$ cat config.mk
export PLATFORM = asap7
export DESIGN_NAME = band_peak_tracker_flat
export DESIGN_NICKNAME = d
export VERILOG_FILES = /design/src/rtl/band_peak_tracker_if.sv /design/src/rtl/band_peak_tracker.sv /design/src/flat_wrapper.sv
export SDC_FILE = /design/constraint.sdc
export NUM_CORES = 1
export LEC_CHECK = 0
export BUFFER_PORTS_ARGS = -buffer_cell BUFx3_ASAP7_75t_R
export CORE_ASPECT_RATIO = 0.8
export CORE_MARGIN = 1
export CORE_UTILIZATION = 39
export CORNER = TC
export CTS_BUF_LIST = BUFx8_ASAP7_75t_R
export DETAILED_ROUTE_END_ITERATION = 10
export SLEW_MARGIN = 10
export SYNTH_ARGS = -nofsm -noshare
export SYNTH_HDL_FRONTEND = slang
export SYNTH_SLANG_ARGS = --single-unit
export TNS_END_PERCENT = 5
$ cat constraint.sdc
# times in ps, capacitances in fF
create_clock -name clk -period 675 [get_ports clk]
set_clock_uncertainty 10 [all_clocks]
set_input_delay 0 -clock clk [delete_from_list [all_inputs] [get_ports clk]]
set_output_delay 0 -clock clk [all_outputs]
set_load 10 [all_outputs]
$ cat src/rtl/band_peak_tracker_if.sv
// ---------------------------------------------------------------------------
// band_peak_tracker_if
// Streaming bin input and result output of the band peak tracker, grouped.
//   valid_in / ready_in / last_in / bin_in : one signed FFT magnitude bin per
//                                            transfer (valid_in & ready_in)
//   valid_out / ready_out                  : result frame handshake
//   amplitudes_out, freqs_out, peak_mask   : per-band peak, index, mask
//   counter_out, frame_error               : frame number, bin-count error
// Modports: slave = the tracker, master = bin producer / result consumer.
// ---------------------------------------------------------------------------
interface band_peak_tracker_if #(
   parameter int AMPL_WIDTH = 32,
   parameter int FREQ_WIDTH = 4,
   parameter int NBANDS     = 6,
   parameter int TIME_WIDTH = 32
);
   logic                                valid_in;
   logic                                ready_in;
   logic                                last_in;
   logic signed [AMPL_WIDTH-1:0]        bin_in;
   logic                                valid_out;
   logic                                ready_out;
   logic [NBANDS-1:0][AMPL_WIDTH-1:0]   amplitudes_out;
   logic [NBANDS-1:0][FREQ_WIDTH-1:0]   freqs_out;
   logic [NBANDS-1:0]                   peak_mask;
   logic [TIME_WIDTH-1:0]               counter_out;
   logic                                frame_error;

   modport slave (
      input  valid_in, last_in, bin_in, ready_out,
      output ready_in, valid_out, amplitudes_out, freqs_out, peak_mask,
             counter_out, frame_error
   );

   modport master (
      output valid_in, last_in, bin_in, ready_out,
      input  ready_in, valid_out, amplitudes_out, freqs_out, peak_mask,
             counter_out, frame_error
   );
endinterface

$ cat src/rtl/band_peak_tracker.sv
// ---------------------------------------------------------------------------
// band_peak_tracker
// Accepts one signed FFT bin per transfer (bin 0 first). For each of NBANDS
// bands [edge b, edge b+1) it keeps the largest |bin| and its index. On the
// last bin of a frame the peaks (masked to 0 unless > THRESH), the frame
// number and a bin-count error flag are published on a held valid/ready
// result port. If the previous result is still pending, input stalls until
// the consumer takes it.
// Ports:
//   clk   : clock, rising edge
//   reset : synchronous, active-high
//   bus   : band_peak_tracker_if.slave (bin stream in, result frame out)
// ---------------------------------------------------------------------------
module band_peak_tracker #(
   parameter int                           FREQS      = 16,
   parameter int                           FREQ_WIDTH = 4,
   parameter int                           NBANDS     = 6,
   parameter int                           AMPL_WIDTH = 32,
   parameter int                           TIME_WIDTH = 32,
   parameter logic [AMPL_WIDTH-1:0]        THRESH     = '0,
   parameter logic [(NBANDS+1)*16-1:0]     BAND_EDGES =
      {16'd16, 16'd15, 16'd12, 16'd8, 16'd5, 16'd3, 16'd1}
) (
   input logic                clk,
   input logic                reset,
   band_peak_tracker_if.slave bus
);

   typedef enum logic {ACCUM, STALL} state_t;

   // One extra bit so the counter can sit at FREQS and the count including
   // the last bin can exceed it.
   localparam int                    CNT_WIDTH = FREQ_WIDTH + 1;
   localparam logic [CNT_WIDTH-1:0]  FREQS_C   = CNT_WIDTH'(FREQS);
   localparam logic [AMPL_WIDTH-1:0] MAG_MAX   = {1'b0, {(AMPL_WIDTH-1){1'b1}}};
   localparam logic [AMPL_WIDTH-1:0] MOST_NEG  = {1'b1, {(AMPL_WIDTH-1){1'b0}}};

   state_t                            state_q, state_d;
   logic [CNT_WIDTH-1:0]              bin_cnt_q, bin_cnt_d;
   logic [NBANDS-1:0][AMPL_WIDTH-1:0] acc_ampl_q, acc_ampl_d, acc_ampl_f;
   logic [NBANDS-1:0][FREQ_WIDTH-1:0] acc_freq_q, acc_freq_d, acc_freq_f;
   logic                              err_pend_q, err_pend_d;
   logic [TIME_WIDTH-1:0]             frame_cnt_q, frame_cnt_d;
   logic                              valid_out_q, valid_out_d;
   logic [NBANDS-1:0][AMPL_WIDTH-1:0] ampl_out_q, ampl_out_d;
   logic [NBANDS-1:0][FREQ_WIDTH-1:0] freq_out_q, freq_out_d;
   logic [NBANDS-1:0]                 mask_q, mask_d;
   logic [TIME_WIDTH-1:0]             counter_q, counter_d;
   logic                              frame_error_q, frame_error_d;

   logic [AMPL_WIDTH-1:0]             mag;
   logic [CNT_WIDTH-1:0]              bin_total;
   logic                              xfer;
   logic                              out_free;
   logic                              load;
   logic                              load_err;

   assign xfer      = bus.valid_in && (state_q == ACCUM);
   assign out_free  = !valid_out_q || bus.ready_out;
   assign bin_total = bin_cnt_q + CNT_WIDTH'(1);

   // |bin_in|; the most negative value has no positive twin, so it saturates.
   always_comb begin
      if ($unsigned(bus.bin_in) == MOST_NEG) begin
         mag = MAG_MAX;
      end else if (bus.bin_in[AMPL_WIDTH-1]) begin
         mag = $unsigned(-bus.bin_in);
      end else begin
         mag = $unsigned(bus.bin_in);
      end
   end

   // Accumulators with the current bin folded in. Strict > keeps the lowest
   // index on ties; bins at or past FREQS, or outside every band, are ignored.
   always_comb begin
      // NOTE: every signal written here gets a default first, so no path can
      // leave it unassigned and infer a latch.
      acc_ampl_f = acc_ampl_q;
      acc_freq_f = acc_freq_q;
      if (xfer && (bin_cnt_q < FREQS_C)) begin
         for (int b = 0; b < NBANDS; b++) begin
            if ((int'(bin_cnt_q) >= int'(BAND_EDGES[b*16 +: 16])) &&
                (int'(bin_cnt_q) <  int'(BAND_EDGES[(b+1)*16 +: 16])) &&
                (mag > acc_ampl_q[b])) begin
               acc_ampl_f[b] = mag;
               acc_freq_f[b] = bin_cnt_q[FREQ_WIDTH-1:0];
            end
         end
      end
   end

   // Next state and output-register load.
   always_comb begin
      state_d       = state_q;
      bin_cnt_d     = bin_cnt_q;
      acc_ampl_d    = acc_ampl_f;
      acc_freq_d    = acc_freq_f;
      err_pend_d    = err_pend_q;
      frame_cnt_d   = frame_cnt_q;
      valid_out_d   = valid_out_q && !bus.ready_out;
      ampl_out_d    = ampl_out_q;
      freq_out_d    = freq_out_q;
      mask_d        = mask_q;
      counter_d     = counter_q;
      frame_error_d = frame_error_q;
      load          = 1'b0;
      load_err      = 1'b0;

      unique case (state_q)
         ACCUM: begin
            if (xfer) begin
               if (bus.last_in) begin
                  bin_cnt_d = '0;
                  if (out_free) begin
                     load     = 1'b1;
                     load_err = (bin_total != FREQS_C);
                  end else begin
                     // Finished frame waits in the accumulators.
                     state_d    = STALL;
                     err_pend_d = (bin_total != FREQS_C);
                  end
               end else if (bin_cnt_q != FREQS_C) begin
                  bin_cnt_d = bin_total;
               end
            end
         end
         STALL: begin
            if (bus.ready_out) begin
               load     = 1'b1;
               load_err = err_pend_q;
               state_d  = ACCUM;
            end
         end
         default: state_d = ACCUM;
      endcase

      if (load) begin
         acc_ampl_d    = '0;
         acc_freq_d    = '0;
         valid_out_d   = 1'b1;
         counter_d     = frame_cnt_q;
         frame_cnt_d   = frame_cnt_q + TIME_WIDTH'(1);
         frame_error_d = load_err;
         for (int b = 0; b < NBANDS; b++) begin
            mask_d[b]     = (acc_ampl_f[b] > THRESH);
            ampl_out_d[b] = mask_d[b] ? acc_ampl_f[b] : '0;
            freq_out_d[b] = mask_d[b] ? acc_freq_f[b] : '0;
         end
      end
   end

   always_ff @(posedge clk) begin
      if (reset) begin
         state_q       <= ACCUM;
         bin_cnt_q     <= '0;
         // NOTE: the per-band accumulator arrays are reset too; a partial
         // frame must not leak into the first frame after reset.
         acc_ampl_q    <= '0;
         acc_freq_q    <= '0;
         err_pend_q    <= 1'b0;
         frame_cnt_q   <= '0;
         valid_out_q   <= 1'b0;
         ampl_out_q    <= '0;
         freq_out_q    <= '0;
         mask_q        <= '0;
         counter_q     <= '0;
         frame_error_q <= 1'b0;
      end else begin
         // NOTE: non-blocking assignments, so every flop samples the values
         // from before this edge regardless of statement order.
         state_q       <= state_d;
         bin_cnt_q     <= bin_cnt_d;
         acc_ampl_q    <= acc_ampl_d;
         acc_freq_q    <= acc_freq_d;
         err_pend_q    <= err_pend_d;
         frame_cnt_q   <= frame_cnt_d;
         valid_out_q   <= valid_out_d;
         ampl_out_q    <= ampl_out_d;
         freq_out_q    <= freq_out_d;
         mask_q        <= mask_d;
         counter_q     <= counter_d;
         frame_error_q <= frame_error_d;
      end
   end

   assign bus.ready_in       = (state_q == ACCUM);
   assign bus.valid_out      = valid_out_q;
   assign bus.amplitudes_out = ampl_out_q;
   assign bus.freqs_out      = freq_out_q;
   assign bus.peak_mask      = mask_q;
   assign bus.counter_out    = counter_q;
   assign bus.frame_error    = frame_error_q;

endmodule

$ cat src/flat_wrapper.sv
// flat-port wrapper written by rule: the top's interface ports become plain ports
module band_peak_tracker_flat 
#(
   parameter int                           FREQS      = 16,
   parameter int                           FREQ_WIDTH = 4,
   parameter int                           NBANDS     = 6,
   parameter int                           AMPL_WIDTH = 32,
   parameter int                           TIME_WIDTH = 32,
   parameter logic [AMPL_WIDTH-1:0]        THRESH     = '0,
   parameter logic [(NBANDS+1)*16-1:0]     BAND_EDGES =
      {16'd16, 16'd15, 16'd12, 16'd8, 16'd5, 16'd3, 16'd1}
)
  (clk, reset, bus_valid_in, bus_last_in, bus_bin_in, bus_ready_out, bus_ready_in, bus_valid_out, bus_amplitudes_out, bus_freqs_out, bus_peak_mask, bus_counter_out, bus_frame_error);
  band_peak_tracker_if #(.AMPL_WIDTH(AMPL_WIDTH), .FREQ_WIDTH(FREQ_WIDTH), .NBANDS(NBANDS), .TIME_WIDTH(TIME_WIDTH)) bus_i ();
  input logic clk;
  input logic reset;
  input wire logic [$bits(bus_i.valid_in)-1:0] bus_valid_in;
  input wire logic [$bits(bus_i.last_in)-1:0] bus_last_in;
  input wire logic [$bits(bus_i.bin_in)-1:0] bus_bin_in;
  input wire logic [$bits(bus_i.ready_out)-1:0] bus_ready_out;
  output wire logic [$bits(bus_i.ready_in)-1:0] bus_ready_in;
  output wire logic [$bits(bus_i.valid_out)-1:0] bus_valid_out;
  output wire logic [$bits(bus_i.amplitudes_out)-1:0] bus_amplitudes_out;
  output wire logic [$bits(bus_i.freqs_out)-1:0] bus_freqs_out;
  output wire logic [$bits(bus_i.peak_mask)-1:0] bus_peak_mask;
  output wire logic [$bits(bus_i.counter_out)-1:0] bus_counter_out;
  output wire logic [$bits(bus_i.frame_error)-1:0] bus_frame_error;
  assign bus_i.valid_in = bus_valid_in;
  assign bus_i.last_in = bus_last_in;
  assign bus_i.bin_in = bus_bin_in;
  assign bus_i.ready_out = bus_ready_out;
  assign bus_ready_in = bus_i.ready_in;
  assign bus_valid_out = bus_i.valid_out;
  assign bus_amplitudes_out = bus_i.amplitudes_out;
  assign bus_freqs_out = bus_i.freqs_out;
  assign bus_peak_mask = bus_i.peak_mask;
  assign bus_counter_out = bus_i.counter_out;
  assign bus_frame_error = bus_i.frame_error;
  band_peak_tracker #(.FREQS(FREQS), .FREQ_WIDTH(FREQ_WIDTH), .NBANDS(NBANDS), .AMPL_WIDTH(AMPL_WIDTH), .TIME_WIDTH(TIME_WIDTH), .THRESH(THRESH), .BAND_EDGES(BAND_EDGES)) u_core (.clk(clk), .reset(reset), .bus(bus_i));
endmodule
Word-level counts from Yosys, hierarchy flattened
Cells that the tools add are included.
{ "totals": {"in_bits": 37, "mem_count": 0, "mem_bits_rw": 0, "rom_bits": 0, "regBits": 511, "latch_bits": 0, "output_inout_bits": 257} }
{ "classes": {"bitwise": 2, "reduce_logical": 22, "n_mul": 0, "shifts": 0, "n_eq_ne": 3, "add_sub_neg": 3, "mux": 46, "div_mod_pow": 0, "n_lt_le_gt_ge": 25} }
{ "ops": {"columns": ["op", "n"], "rows": [
  ["two-way mux 32 bit", 14],
  ["> comparator 32 x 1 -> 1 bit, second input constant", 6],
  ["> comparator 32 bit", 6],
  ["two-way mux 192 bit", 1],
  ["two-way mux 4 bit", 12],
  ["adder 32 x 1 -> 32 bit, second input constant", 1],
  ["== test 32 bit, second input constant", 1],
  ["negation 32 bit", 1],
  ["two-way mux 24 bit", 1],
  [">= comparator 5 x 4 -> 1 bit, second input constant", 3],
  ["logical AND 1 bit", 15],
  ["< comparator 5 x 4 -> 1 bit, second input constant", 3],
  ["two-way mux 1 bit", 13],
  ["< comparator 5 bit, second input constant", 2],
  ["two-way mux 5 bit", 2],
  ["!= test 5 bit, second input constant", 2],
  ["case mux 1 bit (2 select lines)", 3],
  ["adder 5 x 1 -> 5 bit, second input constant", 1],
  [">= comparator 5 x 1 -> 1 bit, second input constant", 1],
  [">= comparator 5 x 2 -> 1 bit, second input constant", 1],
  [">= comparator 5 x 3 -> 1 bit, second input constant", 1],
  ["< comparator 5 x 2 -> 1 bit, second input constant", 1],
  ["< comparator 5 x 3 -> 1 bit, second input constant", 1],
  ["AND reduction 4 bit", 1],
  ["6 further kinds", 8]
]} }

Depth between registers and ports, before layout
Gate-level depths: netlist of the first run.
{ "logic_depth": {"ltp_word": 9, "depth_mapped": 21} }

Worst setup path before layout of the first run
OpenSTA, ideal clock, no wires.
{ "synth_timing": {"path_kind": "register to register", "start": "register u_core.state_q", "end": "register u_core.frame_cnt_q[29]", "period_less_slack_ps": 684.3, "arrival_ps": 657.2, "slack_ps": -9.3, "setup_time_ps": 17.2, "t_required_ps": 647.8, "stages_incl_launch_ff": 16, "cell_sequence": "DFFHQNx1 BUFx2 AOI21x1 AO21x1 BUFx2 OR2x2 OR3x1 OR3x1 OR3x1 OR5x1 OR4x1 OR2x2 OR5x1 OR3x1 XOR2x2 AND2x2"} }
{ "synth_between": {"elab_chain_len": 4} }
{ "synth_lines": {"columns": ["element", "line_no", "source"], "rows": [
  ["from (decl)", "band_peak_tracker.sv:38", "state_t state_q, state_d;"],
  ["from (signal assigned)", "band_peak_tracker.sv:171", "state_q <= state_d;"],
  ["inverter 1 bit", "band_peak_tracker.sv:58, band_peak_tracker.sv:109", null],
  ["logical AND 1 bit", "band_peak_tracker.sv:58", "assign xfer = bus.valid_in && (state_q == ACCUM);"],
  ["two-way mux 1 bit", "band_peak_tracker.sv:111", "if (xfer) begin"],
  ["case mux 1 bit (2 select lines) *", "band_peak_tracker.sv:109", "unique case (state_q)"],
  ["to (signal assigned)", "band_peak_tracker.sv:176", "frame_cnt_q <= frame_cnt_d;"],
  ["to (decl)", "band_peak_tracker.sv:43", "logic [TIME_WIDTH-1:0] frame_cnt_q, frame_cnt_d;"]
]} }
Every way passes the cells marked *; elsewhere a longest branch is shown, timed or not.
A chain may end at the register's enable or synchronous reset.

Worst setup path in the final report of the first run
Ends and elaborated chain as after synthesis.

==> results of run 1 <==
==> Yosys cell counts (6+ instances only) <==
master / n
NOR2x1_ASAP7_75t_R: 105
OR4x1_ASAP7_75t_R: 55
AO221x1_ASAP7_75t_R: 19
AO22x1_ASAP7_75t_R: 25
OA21x2_ASAP7_75t_R: 187
BUFx2_ASAP7_75t_R: 208
NAND3x1_ASAP7_75t_R: 7
OA211x2_ASAP7_75t_R: 244
XNOR2x2_ASAP7_75t_R: 57
AND5x1_ASAP7_75t_R: 42
DFFHQNx1_ASAP7_75t_R: 499
NOR3x1_ASAP7_75t_R: 9
NAND2x1_ASAP7_75t_R: 439
INVx1_ASAP7_75t_R: 316
AND4x1_ASAP7_75t_R: 64
AND2x2_ASAP7_75t_R: 218
BUFx6f_ASAP7_75t_R: 6
OA22x2_ASAP7_75t_R: 8
BUFx3_ASAP7_75t_R: 34
OR5x1_ASAP7_75t_R: 10
AO32x1_ASAP7_75t_R: 17
OAI21x1_ASAP7_75t_R: 53
AOI211x1_ASAP7_75t_R: 6
OR3x1_ASAP7_75t_R: 82
MAJx2_ASAP7_75t_R: 65
OAI22x1_ASAP7_75t_R: 18
OR2x2_ASAP7_75t_R: 59
AOI22x1_ASAP7_75t_R: 13
AND3x1_ASAP7_75t_R: 68
AO21x1_ASAP7_75t_R: 111
AO31x2_ASAP7_75t_R: 8
AOI21x1_ASAP7_75t_R: 35
XOR2x2_ASAP7_75t_R: 103
==> flip-flops by register name, indices dropped and copies added, names as in the netlist <==
register,count
u_core.err_pend_q,1
u_core.acc_freq_q,24
u_core.bus.amplitudes_out,186
u_core.bus.frame_error,1
u_core.frame_cnt_q,32
u_core.bus.counter_out,32
u_core.bus.peak_mask,6
u_core.bus.valid_out,1
u_core.bus.freqs_out,24
u_core.state_q,1
u_core.bin_cnt_q,5
u_core.acc_ampl_q,186
==> repair_timing <==
action / in CTS / in global routing
hold endpoints to repair: 54 / 0
hold buffers: 36 / 0
resized for setup: 0 / 0
==> cell type report <==
class | instances | area [µm²] | share of cell area
Multi-Input combinational cell | 2152 | 229 | 0.504
Tap cell | 266 | 7.76 | 0.0171
Inverter | 316 | 13.9 | 0.0305
Tie cell | 6 | 0.262 | 0.000578
Sequential cell | 499 | 146 | 0.321
Clock inverter | 29 | 1.87 | 0.00411
Clock buffer | 76 | 13.3 | 0.0293
Timing Repair Buffer | 467 | 42.5 | 0.0937
==> metrics by stage <==
stage / TNS (ps) / cell area (µm²)
final: 0 / 454
after global placement: -4.28 / 436
after CTS: 0 / 454
after detailed placement: -4.40 / 436
after global routing: 0 / 454
after floorplan: 0 / 408
==> where the power goes <==
part,total [mW],leakage [nW],internal [mW],switching [mW]
clock,0.718,19.5,0.390,0.328
sequential,0.942,110,0.920,0.0211
combinational,0.505,315,0.198,0.306
total,2.16,445,1.51,0.656
==> kinds of logic after synthesis <==
group | count (synthesis)
simple gates | 1166
compound gates | 760
buf+inv | 567
flops | 499
xor+xnor | 161
fa+ha+maj | 65
other cells | 1
==> critical path, delay by kind of cell (launching register included) <==
kind                      cells  cell delay, ps
xor gates and xnor gates      1              36
and+or+nand+nor              10             450
AOI/OAI and AO/OA             2              54
DFF                           1              75
==> per-layer routing <==
layer | GRT usage | wire (µm) | part of all wire | up-vias
M3 | 0.222 | 5430 | 0.45 | 1986
M7 | 0 | 1 | 0.000083 | -
M5 | 0.0234 | 380 | 0.032 | 4
M2 | 0.293 | 4870 | 0.41 | 17310
M1 | - | - | - | 11500
M6 | 0 | 0 | 0 | 2
M4 | 0.0393 | 1310 | 0.11 | 365
==> how the worst max path moves through the flow <==
stage / to / slack, ps / startpoint / depth (start not counted)
after floorplan: u_core.frame_cnt_q[29] / 9 / u_core.state_q / 15
after global placement: u_core.bus.amplitudes_out[92] / -2 / bus_bin_in[1] / 17
after detailed placement: u_core.bus.amplitudes_out[92] / -2 / bus_bin_in[1] / 17
after CTS: u_core.frame_cnt_q[29] / 30 / u_core.state_q / 13
after global routing: u_core.frame_cnt_q[29] / 10 / u_core.state_q / 13
final: u_core.frame_cnt_q[29] / 26 / u_core.state_q / 13
==> results list, run 1 <==
- In this run the number of H-tree levels came out at 2.
- # IOs: 294
* Clock period minus final worst setup slack: 649 ps
- Number of antenna-violating nets in the routed design: 0
* Type of origin of the critical path: flop
- The detailed router finished its first iteration with 755 violations.
- Core area: 0.00103 mm²
- Critical path data arrival time: 718 ps
- Die area: around 0.0012 mm²
- Min Hold Slack: 5.96 ps
- Maximum number of pins on one net before global-route repair: 143
* Async SR Flop Fraction: 0
- For this run, the number of Yosys warnings is 1.
* Largest area contributor in the synthesized netlist: DFFHQNx1_ASAP7_75t_R
- Worst hold path type: in -> reg
* Crit Reg-Reg Startpoint: u_core.state_q
- Critical path class: reg -> reg
* Achievable clock frequency: 1.54 GHz
* Worst R2R Path Depth: 13
* Hold path startpoint: bus_valid_in
* Number of filler cells placed in the layout: between 5000 and 6000
- Number of synthesized register bits: 499
- Setup violations remaining at the end of the flow were counted as 0.
- Routed vias: ~31000
- Crit path setup slack, layout: 26.3 ps
* Xor and xnor area share after synthesis: 0.0634
- Clock tree synthesis found a total of between 400 and 500 sinks.
- In this run the worst path has a maximum fanout of 8.
- Required time at the endpoint of the critical path: 744 ps
* Area share of the leading cell type in the synthesized netlist: 0.357
* Hold-critical path depth: 7
- Hpwl dp: 9000 µm
* Bufs on Longest Clock Path: 3
* Post-Synthesis Cell Area: about 410 µm²
- Of the cells placed in the final design, the portion with a size suffix greater than 1 is 0.432.
- The flow ran to the end, and the final reports show no timing, DRC or antenna violations.
- Power density of the placed cells: 4770 mW/mm²
- Unique cell type count in the Yosys netlist: 46
- All-layer global routing usage: 0.118
* Category of the worst setup path capture point: flop
- Of the total synthesized cell area, the portion taken by full adders, half adders and majority gates is 0.0209.
* Critical Path Most Common Cell: OR3x1_ASAP7_75t_R
- By area, the combinational part of the netlist is dominated by simple AND/OR/NAND/NOR gates.
- Post-CTS repair timing setup buffer count: 0
- The most used flip-flop cell after synthesis is DFFHQNx1_ASAP7_75t_R.
* Number of standard cells in the layout, taps in and fillers out: 3811
* Reg clk slew, reported paths: 16 ps
* Util after Layout: 0.440
- Inst Count DP: between 3000 and 4000
* Synthesized-area fraction occupied by ao, oa, aoi and oai cells: 0.214
- Largest cells by area after synthesis: DFFHQNx1_ASAP7_75t_R 36%, NAND2x1_ASAP7_75t_R 9.4%, OA211x2_ASAP7_75t_R 7.0%
* Gate count after technology mapping: about 3200
- Slowest stage cell, crit path: DFFHQNx2_ASAP7_75t_R
- After detailed routing, the number of remaining DRC violations is 0.
- In the finished design, the share of the clock period the worst path needs comes to 0.961.
- Maximum single-stage delay on the critical path: 75 ps
- Post-layout total power: 2.16 mW
- Of the total synthesized cell area, the portion taken by AND, OR, NAND and NOR gates is 0.263.
* Max-slew violation count: 0
- The total count of hold-check failures in the final report came to 0.
- For the worst-skew pair, the clock arrives at the later sink with an insertion delay of 98 ps.
* Net count reported at finish: 3538
* Starting density of the core: 0.395
- Leaving out fill and tap cells, the most frequent cell in the layout is DFFHQNx1_ASAP7_75t_R.
- Vert. Die Dim: 30.9 µm
- The first detailed-routing pass ran for 4 iterations.
- IO buf count: 287
- Leak: 445 nW
- In the layout the commonest cells are 498 x DFFHQNx1_ASAP7_75t_R, 439 x NAND2x1_ASAP7_75t_R, 396 x BUFx3_ASAP7_75t_R.
* Worst R2R End: u_core.frame_cnt_q[29]
* Ant diodes: 0
- Worst-case setup slack after placement: -2.28 ps
- In this run the horizontal extent of the chip is 38.1 µm.
- The final layout contains routed wiring with a total length of 12000 µm.
- Clock Root Buffer: BUFx8_ASAP7_75t_R
- Across the run, the number of max-cap violations was 0.
* Detailed-route wire length per cell: 3.15 µm
* Sequential element share of the synthesized area: 0.357
- After detailed routing, the number of vias per cell comes to 8.18.
- Across all register-to-register paths, the minimum setup slack is 26 ps.
* Area added between synthesis and finish: 11.4%
- The worst pin sits at a relative slew slack of 0.149.
- Critical Path, Cell by Cell: AOI21x1 > AO21x2 > OR2x2 > OR3x1 > OR3x1 > OR3x1 > OR5x1 > OR4x1 > OR2x2 > OR5x1 > OR3x1 > XOR2x2 > AND2x2
- Setup repair after global routing left no endpoint under its margin.
- Routability-driven placement finished with a final weighted congestion of approximately 0.64.
* Clock tree from TritonCTS: built
* Hold Crit Endpoint: u_core.bin_cnt_q[0]
- First-pass GRT wire length: 16900 µm
- Number of CTS-inserted buffers: between 50 and 60
* Mean Syn Cell Area: 0.127 µm²
- Number of standard-cell rows in the floorplan: approximately 110
- Global routing finished with a remaining overflow of 0.
- The number of global-route vias before repair was 26456.
- Worst supply voltage drop on vdd: ~1700 µV
* Worst slew pin tran: 272 ps
No activity file was read; power rests on OpenSTA's default activity.
==> run 2: changes to the inputs <==
- CTS_BUF_LIST: BUFx8_ASAP7_75t_R -> BUFx16f_ASAP7_75t_R
==> run 2 against run 1 <==
- die area stayed put
- register-to-register slack lost 2 ps
- combinational power about the same
- maximum frequency decreased by 0.29%
- sequential cell count stayed put
- worst hold slack improved by 0.21 ps
- routed wire length down 0.79%
==> results list, run 2 (synthesized netlist as in run 1, its figures left out) <==
* Number of standard-cell rows in the floorplan: 106
- The library cell used most frequently in the layout, excluding fill and tap cells, is DFFHQNx1_ASAP7_75t_R.
- Commonest cells after routing, fill and taps aside: 498 x DFFHQNx1_ASAP7_75t_R, 439 x NAND2x1_ASAP7_75t_R, 396 x BUFx3_ASAP7_75t_R
- Family of cells with the greatest summed delay on the critical path: simple AND/OR/NAND/NOR gates
- Category of the worst setup path capture point: flop
- For the pin with the worst max-slew slack, the measured transition is 262 ps.
- First-pass GRT wire length: 16800 µm
* Post-DP Area: 436 µm²
- Vert. Die Dim: a little over 30 µm
- Achievable clock frequency: 1.54 GHz
- Clock tree synthesis selected as its root buffer the cell BUFx16f_ASAP7_75t_R.
- Die area: 0.00118 mm²
- Critical path class: reg -> reg
- Residual DRC count: 0
- Total length of routed wires: 11900 µm
- In this design, the critical path's most frequently occurring cell is OR3x1_ASAP7_75t_R.
- The total count of hold-check failures in the final report came to 0.
- After detailed placement, the design holds a cell count of 3670.
- Storage cell area: 146 µm²
- Number of antenna-violating nets in the routed design: 0
- The total area inside the core boundary comes to 0.00103 mm².
- Global route total overflow: 0
- Power density of the placed cells: 4640 mW/mm²
- Count of max-cap constraint violations: 0
- Excluding fillers, the count of instances in the completed layout stands at 3747.
* Max-slew violation count: 0
- From synthesis to final layout, the design area changed by 10.4%.
* Reg clk slew, reported paths: approximately 18 ps
- Worst R2R Path Depth: 13
- Maximum number of pins on one net before global-route repair: 143
- Critical path data arrival time: 710 ps
* # H-tree levels: 1
- The number of gates resized after CTS was 0.
* Via count of the first global-routing pass: about 26000
- In this run the most critical hold path is launched from bus_bin_in[10].
* # IOs: 294
- STA classifies the critical path startpoint as a flop.
- In this run the critical register-to-register path is launched from u_core.state_q.
- Period Utilization, post-route: 0.964
- Overall power consumption after layout is estimated at 2.09 mW.
- Leak: 442 nW
* Clock tree from TritonCTS: built
- The worst path needs 651 ps of the cycle, external delays included.
- At the end of the flow the core is filled with cells to 0.436.
- Status: completed
- Critical Path, Cell by Cell: AOI21x1 > AO21x2 > OR2x2 > OR3x1 > OR3x1 > OR3x1 > OR5x1 > OR4x1 > OR2x2 > OR5x1 > OR3x1 > XOR2x2 > AND2x2
- Across all hold checks on the routed design, the worst slack comes to around 6 ps.
* Count of buffering cells on the critical path with inverters included: 0
- Number of search-and-repair iterations in the first detailed-routing pass: 4
* Reg-to-reg setup timing slack: 24 ps
- Relative slew slack: 0.180
- The worst register-to-register path ends at u_core.frame_cnt_q[29].
* All-layer global routing usage: 0.117
* Number of CTS-inserted buffers: 27
- IO buf count: roughly 290
- Routability-driven placement finished with a final weighted congestion of 0.643.
- Of all nets on the critical path, the largest fanout is 8.
* Hold Crit Endpoint: u_core.acc_ampl_q[106]
- Buffers inserted to repair hold after CTS numbered 27.
- Routed vias: 30652
* Net count reported at finish: 3497
- Counting instances, the worst hold path has a depth of 6.
- DIE WIDTH: 38.1 µm
* CTS Sinks: about 500
* Detailed-route wire length per cell: 3.18 µm
- Clock latency on the worst-skew pair: about 87 ps
- Worst supply voltage drop on vdd: 2600 µV
* Number of filler cells placed in the layout: 5286
- Required time at the endpoint of the critical path: 734 ps
* Bufs on Longest Clock Path: 3
- Routed vias/inst: just over 8
- In the final layout, the share of cells above drive strength 1 is 0.426.
- Setup violations remaining at the end of the flow were counted as 0.
- Slowest stage cell, crit path: DFFHQNx2_ASAP7_75t_R
- Iter 0 DRT Violations: between 700 and 800
- In the final layout, the multi-input gates occupy 229 µm².
* Worst hold path type: in -> reg
* Final standard cell area without fillers: 450 µm²
- The critical path crosses 13 cells after its start point.
- On the worst path, the slowest cell contributes a delay of 76 ps.
* Unrepaired setup endpoints after global routing: false
* Hpwl dp: 9000 µm
* Post-CTS repair timing setup buffer count: 0
- The initial utilization of the core area, before any placement, comes to 0.395.
- 0 antenna diodes ended up in the layout.
[run 2: power by group]
part | internal (mW) | switching [mW] | leakage (nW)
sequential | 0.917 | 0.0211 | 110
combinational | 0.198 | 0.306 | 314
clock | 0.310 | 0.333 | 16.9
total | 1.43 | 0.660 | 442
[run 2: worst max-delay path by stage]
stage / from / end / slack, ps
finish: u_core.state_q / u_core.frame_cnt_q[29] / 24
global route: u_core.state_q / u_core.frame_cnt_q[29] / 7
CTS: u_core.state_q / u_core.frame_cnt_q[29] / 27
detailed placement: bus_bin_in[1] / u_core.bus.amplitudes_out[92] / -2
global placement: bus_bin_in[1] / u_core.bus.amplitudes_out[92] / -2
floorplan: u_core.state_q / u_core.frame_cnt_q[29] / 9
[run 2: final cells by class]
class / count / share of cell area
clock buffers: 29 / 0.0207
clock inverters: 21 / 0.00525
inverters: 316 / 0.0308
multi-input cells: 2152 / 0.509
flip-flops and latches: 499 / 0.324
well taps: 266 / 0.0172
tie cells: 6 / 0.000584
repair buffers: 458 / 0.0931
[run 2: layer usage]
| metal | vias to the layer above | wire length [µm] | track usage |
|---|---|---|---|
| M7 | - | 0 | 0 |
| M2 | 17035 | 4880 | 0.292 |
| M1 | 11395 | - | - |
| M5 | 4 | 342 | 0.0194 |
| M4 | 331 | 1270 | 0.0363 |
| M3 | 1887 | 5410 | 0.223 |
| M6 | 0 | 1 | 0 |
[run 2: tightest hold or removal path: cells and delay by family]
family / cells / cell delay [ps]
compound gates: 3 / 53
buf+inv: 2 / 51
simple gates: 1 / 9
[run 2: metrics by stage]
stage | setup TNS, ps | setup WS, ps
6_report | 0 | 24.4
5_1_grt | 0 | 6.61
4_1_cts | 0 | 27.0
3_5_place_dp | -4.40 | -2.28
3_3_place_gp | -4.28 | -2.25
2_1_floorplan | 0 | 8.97
==> run 3: changes to the inputs <==
- ABC_AREA: unset -> 1
- CTS_CLUSTER_DIAMETER: unset -> 10
==> run 3 against run 2 <==
- sequential power fell by 4.9%
- combinational power is 23% lower
- global-route usage down 0.84 points
- routed wire length rose by 4.2%
- final area is 16% higher
- critical path type is now in -> reg
- critical endpoint is now u_core.bus.freqs_out[3]
- largest cell class unchanged
==> results list, run 3 <==
- Count of instances resized after the clock tree is built: 0
- Derived from the worst setup path, the maximum achievable clock frequency is 1.64 GHz.
* Number of buffers added to fix hold violations after cts: 23
- After global routing the overflow that remains totals 0.
* Number of antenna-violating nets in the routed design: 0
- A synthesized cell averages 0.116 µm².
- Maximum number of pins on one net before global-route repair: about 160
* Final hold violations: 0
- Counting the buffers created by CTS gives 36.
- Leading cell type in the layout, fill and taps excluded: NAND2x1_ASAP7_75t_R
* Sum Neg Setup Slack: 0 ps
- Sequential cell fraction of total power: 0.429
- Clock latency on the worst-skew pair: roughly 86 ps
* Area share of the leading cell type in the synthesized netlist: 0.311
- Switching Power: between 600 and 700 µW
- In this run the standard cell core region covers roughly 0.0012 mm².
- The floorplan step defined a die boundary enclosing around 0.0013 mm².
- Status: completed
* Sequential element share of the synthesized area: 0.311
* Type of origin of the critical path: input pin
* Worst supply voltage drop on vdd: 1700 µV
* Clock Root Buffer: BUFx16f_ASAP7_75t_R
* Required time at the endpoint of the critical path: a little over 700 ps
- Commonest cells after routing, fill and taps aside: 943 x NAND2x1_ASAP7_75t_R, 663 x INVx1_ASAP7_75t_R, 499 x DFFHQNx1_ASAP7_75t_R
* Critical path class: in -> reg
- Max-slew violation count: 0
* Clock period minus final worst setup slack: 612 ps
- Post-CTS repair timing setup buffer count: 0
- For this run, the share of the core covered by cells in the final layout is 0.440.
* Critical path data arrival time: 663 ps
* Switching portion of total power: 0.312
- In the final layout, the share of cells above drive strength 1 is 0.220.
* All-layer global routing usage: 0.108
* Iter 0 DRT Violations: between 400 and 500
- Relative slew slack: 0.324
* Net count reported at finish: 4414
* Last weighted congestion value of the routability-driven placer: 0.613
- Yosys warns: 1
- In this run the worst path has a maximum fanout of 19.
* Detailed-route wire length per cell: 2.65 µm
- For this design, the slowest cell found on the critical path is XOR2x2_ASAP7_75t_R.
* Bufs on Longest Clock Path: 3
* Post-synth top flop: DFFHQNx1_ASAP7_75t_R
* Maximum single-stage delay on the critical path: 39 ps
* Total length of routed wires: ~12000 µm
- Hold timing on the final database bottoms out at a slack of 8.40 ps.
* Unique cell type count in the Yosys netlist: 38
- Post-Synthesis Cell Area: 468 µm²
* Clock tree from TritonCTS: built
- Residual DRC count: 0
* First-pass GRT wire length: 17800 µm
* Worst slew pin tran: ~220 ps
- The synthesized design spends more area on one cell type than any other, namely DFFHQNx1_ASAP7_75t_R.
* Area added between synthesis and finish: 12.1%
- Internal power comes to 1.43 mW.
* Ant diodes: 0
* # H-tree levels: 2
* Number of standard-cell rows in the floorplan: 114
- The worst hold path belongs to the class in -> reg.
- Largest cells by area after synthesis: DFFHQNx1_ASAP7_75t_R 31%, NAND2x1_ASAP7_75t_R 18%, NOR2x1_ASAP7_75t_R 8.2%
- After filler insertion, the fill cell instance count of the layout stands at slightly above 6000.
* Reg clk slew, reported paths: 15 ps
- STA classifies the critical path endpoint as a flop.
* Gate count after technology mapping: around 4000
* # IOs: 294
- Starting density of the core: 0.393
- Async SR Flop Fraction: 0
* Count of max-cap constraint violations: 0
- Final setup violation count: 0
- Period Utilization, post-route: 0.906
- The clock drives about 500 sinks.
- Number of search-and-repair iterations in the first detailed-routing pass: 4
* Leak: 491 nW
- Critical Path Most Common Cell: NAND2x1_ASAP7_75t_R
- The number of global-route vias before repair came to 29292.
- Hpwl dp: 9780 µm
* Logic gate share of total power: 0.186
* Commonest cells in the netlist: 943 x NAND2x1_ASAP7_75t_R, 662 x INVx1_ASAP7_75t_R, 499 x DFFHQNx1_ASAP7_75t_R
* Most used standard cell by instance count after synthesis: NAND2x1_ASAP7_75t_R
* IO buf count: 287
* Power density of the placed cells: 3970 mW/mm²
- Routed vias/inst: about 7
- Routed vias: between 30000 and 40000
- Unrepaired setup endpoints after global routing: false
- The die is 33.0 µm tall.
* Number of synthesized register bits: about 500
- In this run the horizontal extent of the chip is 40.7 µm.
- Clock network power share: 0.384
## run 3: cell types whose count changed after synthesis, moves of 71 or more
cell / previous run / this run
AO22x1_ASAP7_75t_R: 25 / 207
OR3x1_ASAP7_75t_R: 82 / 8
NAND3x1_ASAP7_75t_R: 7 / 94
OAI21x1_ASAP7_75t_R: 53 / 253
INVx1_ASAP7_75t_R: 316 / 662
OA211x2_ASAP7_75t_R: 244 / 7
NOR2x1_ASAP7_75t_R: 105 / 437
NAND2x1_ASAP7_75t_R: 439 / 943
BUFx2_ASAP7_75t_R: 208 / 137
OA21x2_ASAP7_75t_R: 187 / 8
AOI21x1_ASAP7_75t_R: 35 / 162
## run 3: final cells by class
type | instances | area [µm²] | share of cell area
Clock buffer | 37 | 11.9 | 0.0227
Clock inverter | 27 | 5.02 | 0.00957
Inverter | 663 | 29.0 | 0.0554
Multi-Input combinational cell | 2684 | 278 | 0.530
Sequential cell | 499 | 146 | 0.278
Tap cell | 286 | 8.34 | 0.0159
Tie cell | 6 | 0.262 | 0.000501
Timing Repair Buffer | 487 | 46.2 | 0.0881
## run 3: worst paths after layout
check / from / to / slack, ps / depth (start not counted)
worst max register to register: u_core.acc_ampl_q[58] / u_core.bus.freqs_out[5] / 141 / 19
worst max-delay path: bus_bin_in[8] / u_core.bus.freqs_out[3] / 63 / 28
worst min-delay path: bus_bin_in[19] / u_core.acc_ampl_q[83] / 8 / 7
worst min register to register: u_core.bus.peak_mask[3] / u_core.bus.peak_mask[3] / 42 / 1
## run 3: per-layer routing
layer  up-vias  wire [µm]  GRT usage
M1       13157          -          -
M5           0        333     0.0179
M4         321        882     0.0249
M2       18463       5110      0.256
M6           0          0          0
M7           -          0          0
M3        1510       6080      0.225
## run 3: critical path, delay by kind of cell
family | cells | cell delay [ps]
compound gates | 4 | 88
simple gates | 17 | 373
buf+inv | 6 | 137
xor+xnor | 1 | 39
## run 3: power by group through the flow
stage	Clock, mW	Combinational [mW]	Sequential (mW)
6_report	0.799	0.387	0.892
4_1_cts	0.807	0.385	0.894
3_5_place_dp	0	0.382	0.922
3_3_place_gp	0	0.381	0.922
2_1_floorplan	0	0.312	0.921
5_1_grt	0.833	0.404	0.890
## run 3: stage by stage
stage                     instances  power (mW)  setup slack (ps)  area [µm²]
final                          4689        2.08              63.5         524
after global routing           4689        2.13              42.0         524
after CTS                      4686        2.09              84.1         523
after detailed placement       4599        1.30              8.48         504
after global placement         4599        1.30              12.6         504
after floorplan                4040        1.23              62.2         468
## run 3: logic make-up (layout without fill, tap and decap cells)
| kind of cell | count (synthesis) | after routing | synth area share |
|---|---|---|---|
| compound gates | 713 | 713 | 0.182 |
| fa+ha+maj | 32 | 32 | 0.00898 |
| flops | 499 | 499 | 0.311 |
| other cells | 1 | 6 | 0.0000936 |
| buf+inv | 851 | 1214 | 0.0947 |
| simple gates | 1814 | 1814 | 0.360 |
| xor+xnor | 125 | 125 | 0.0429 |
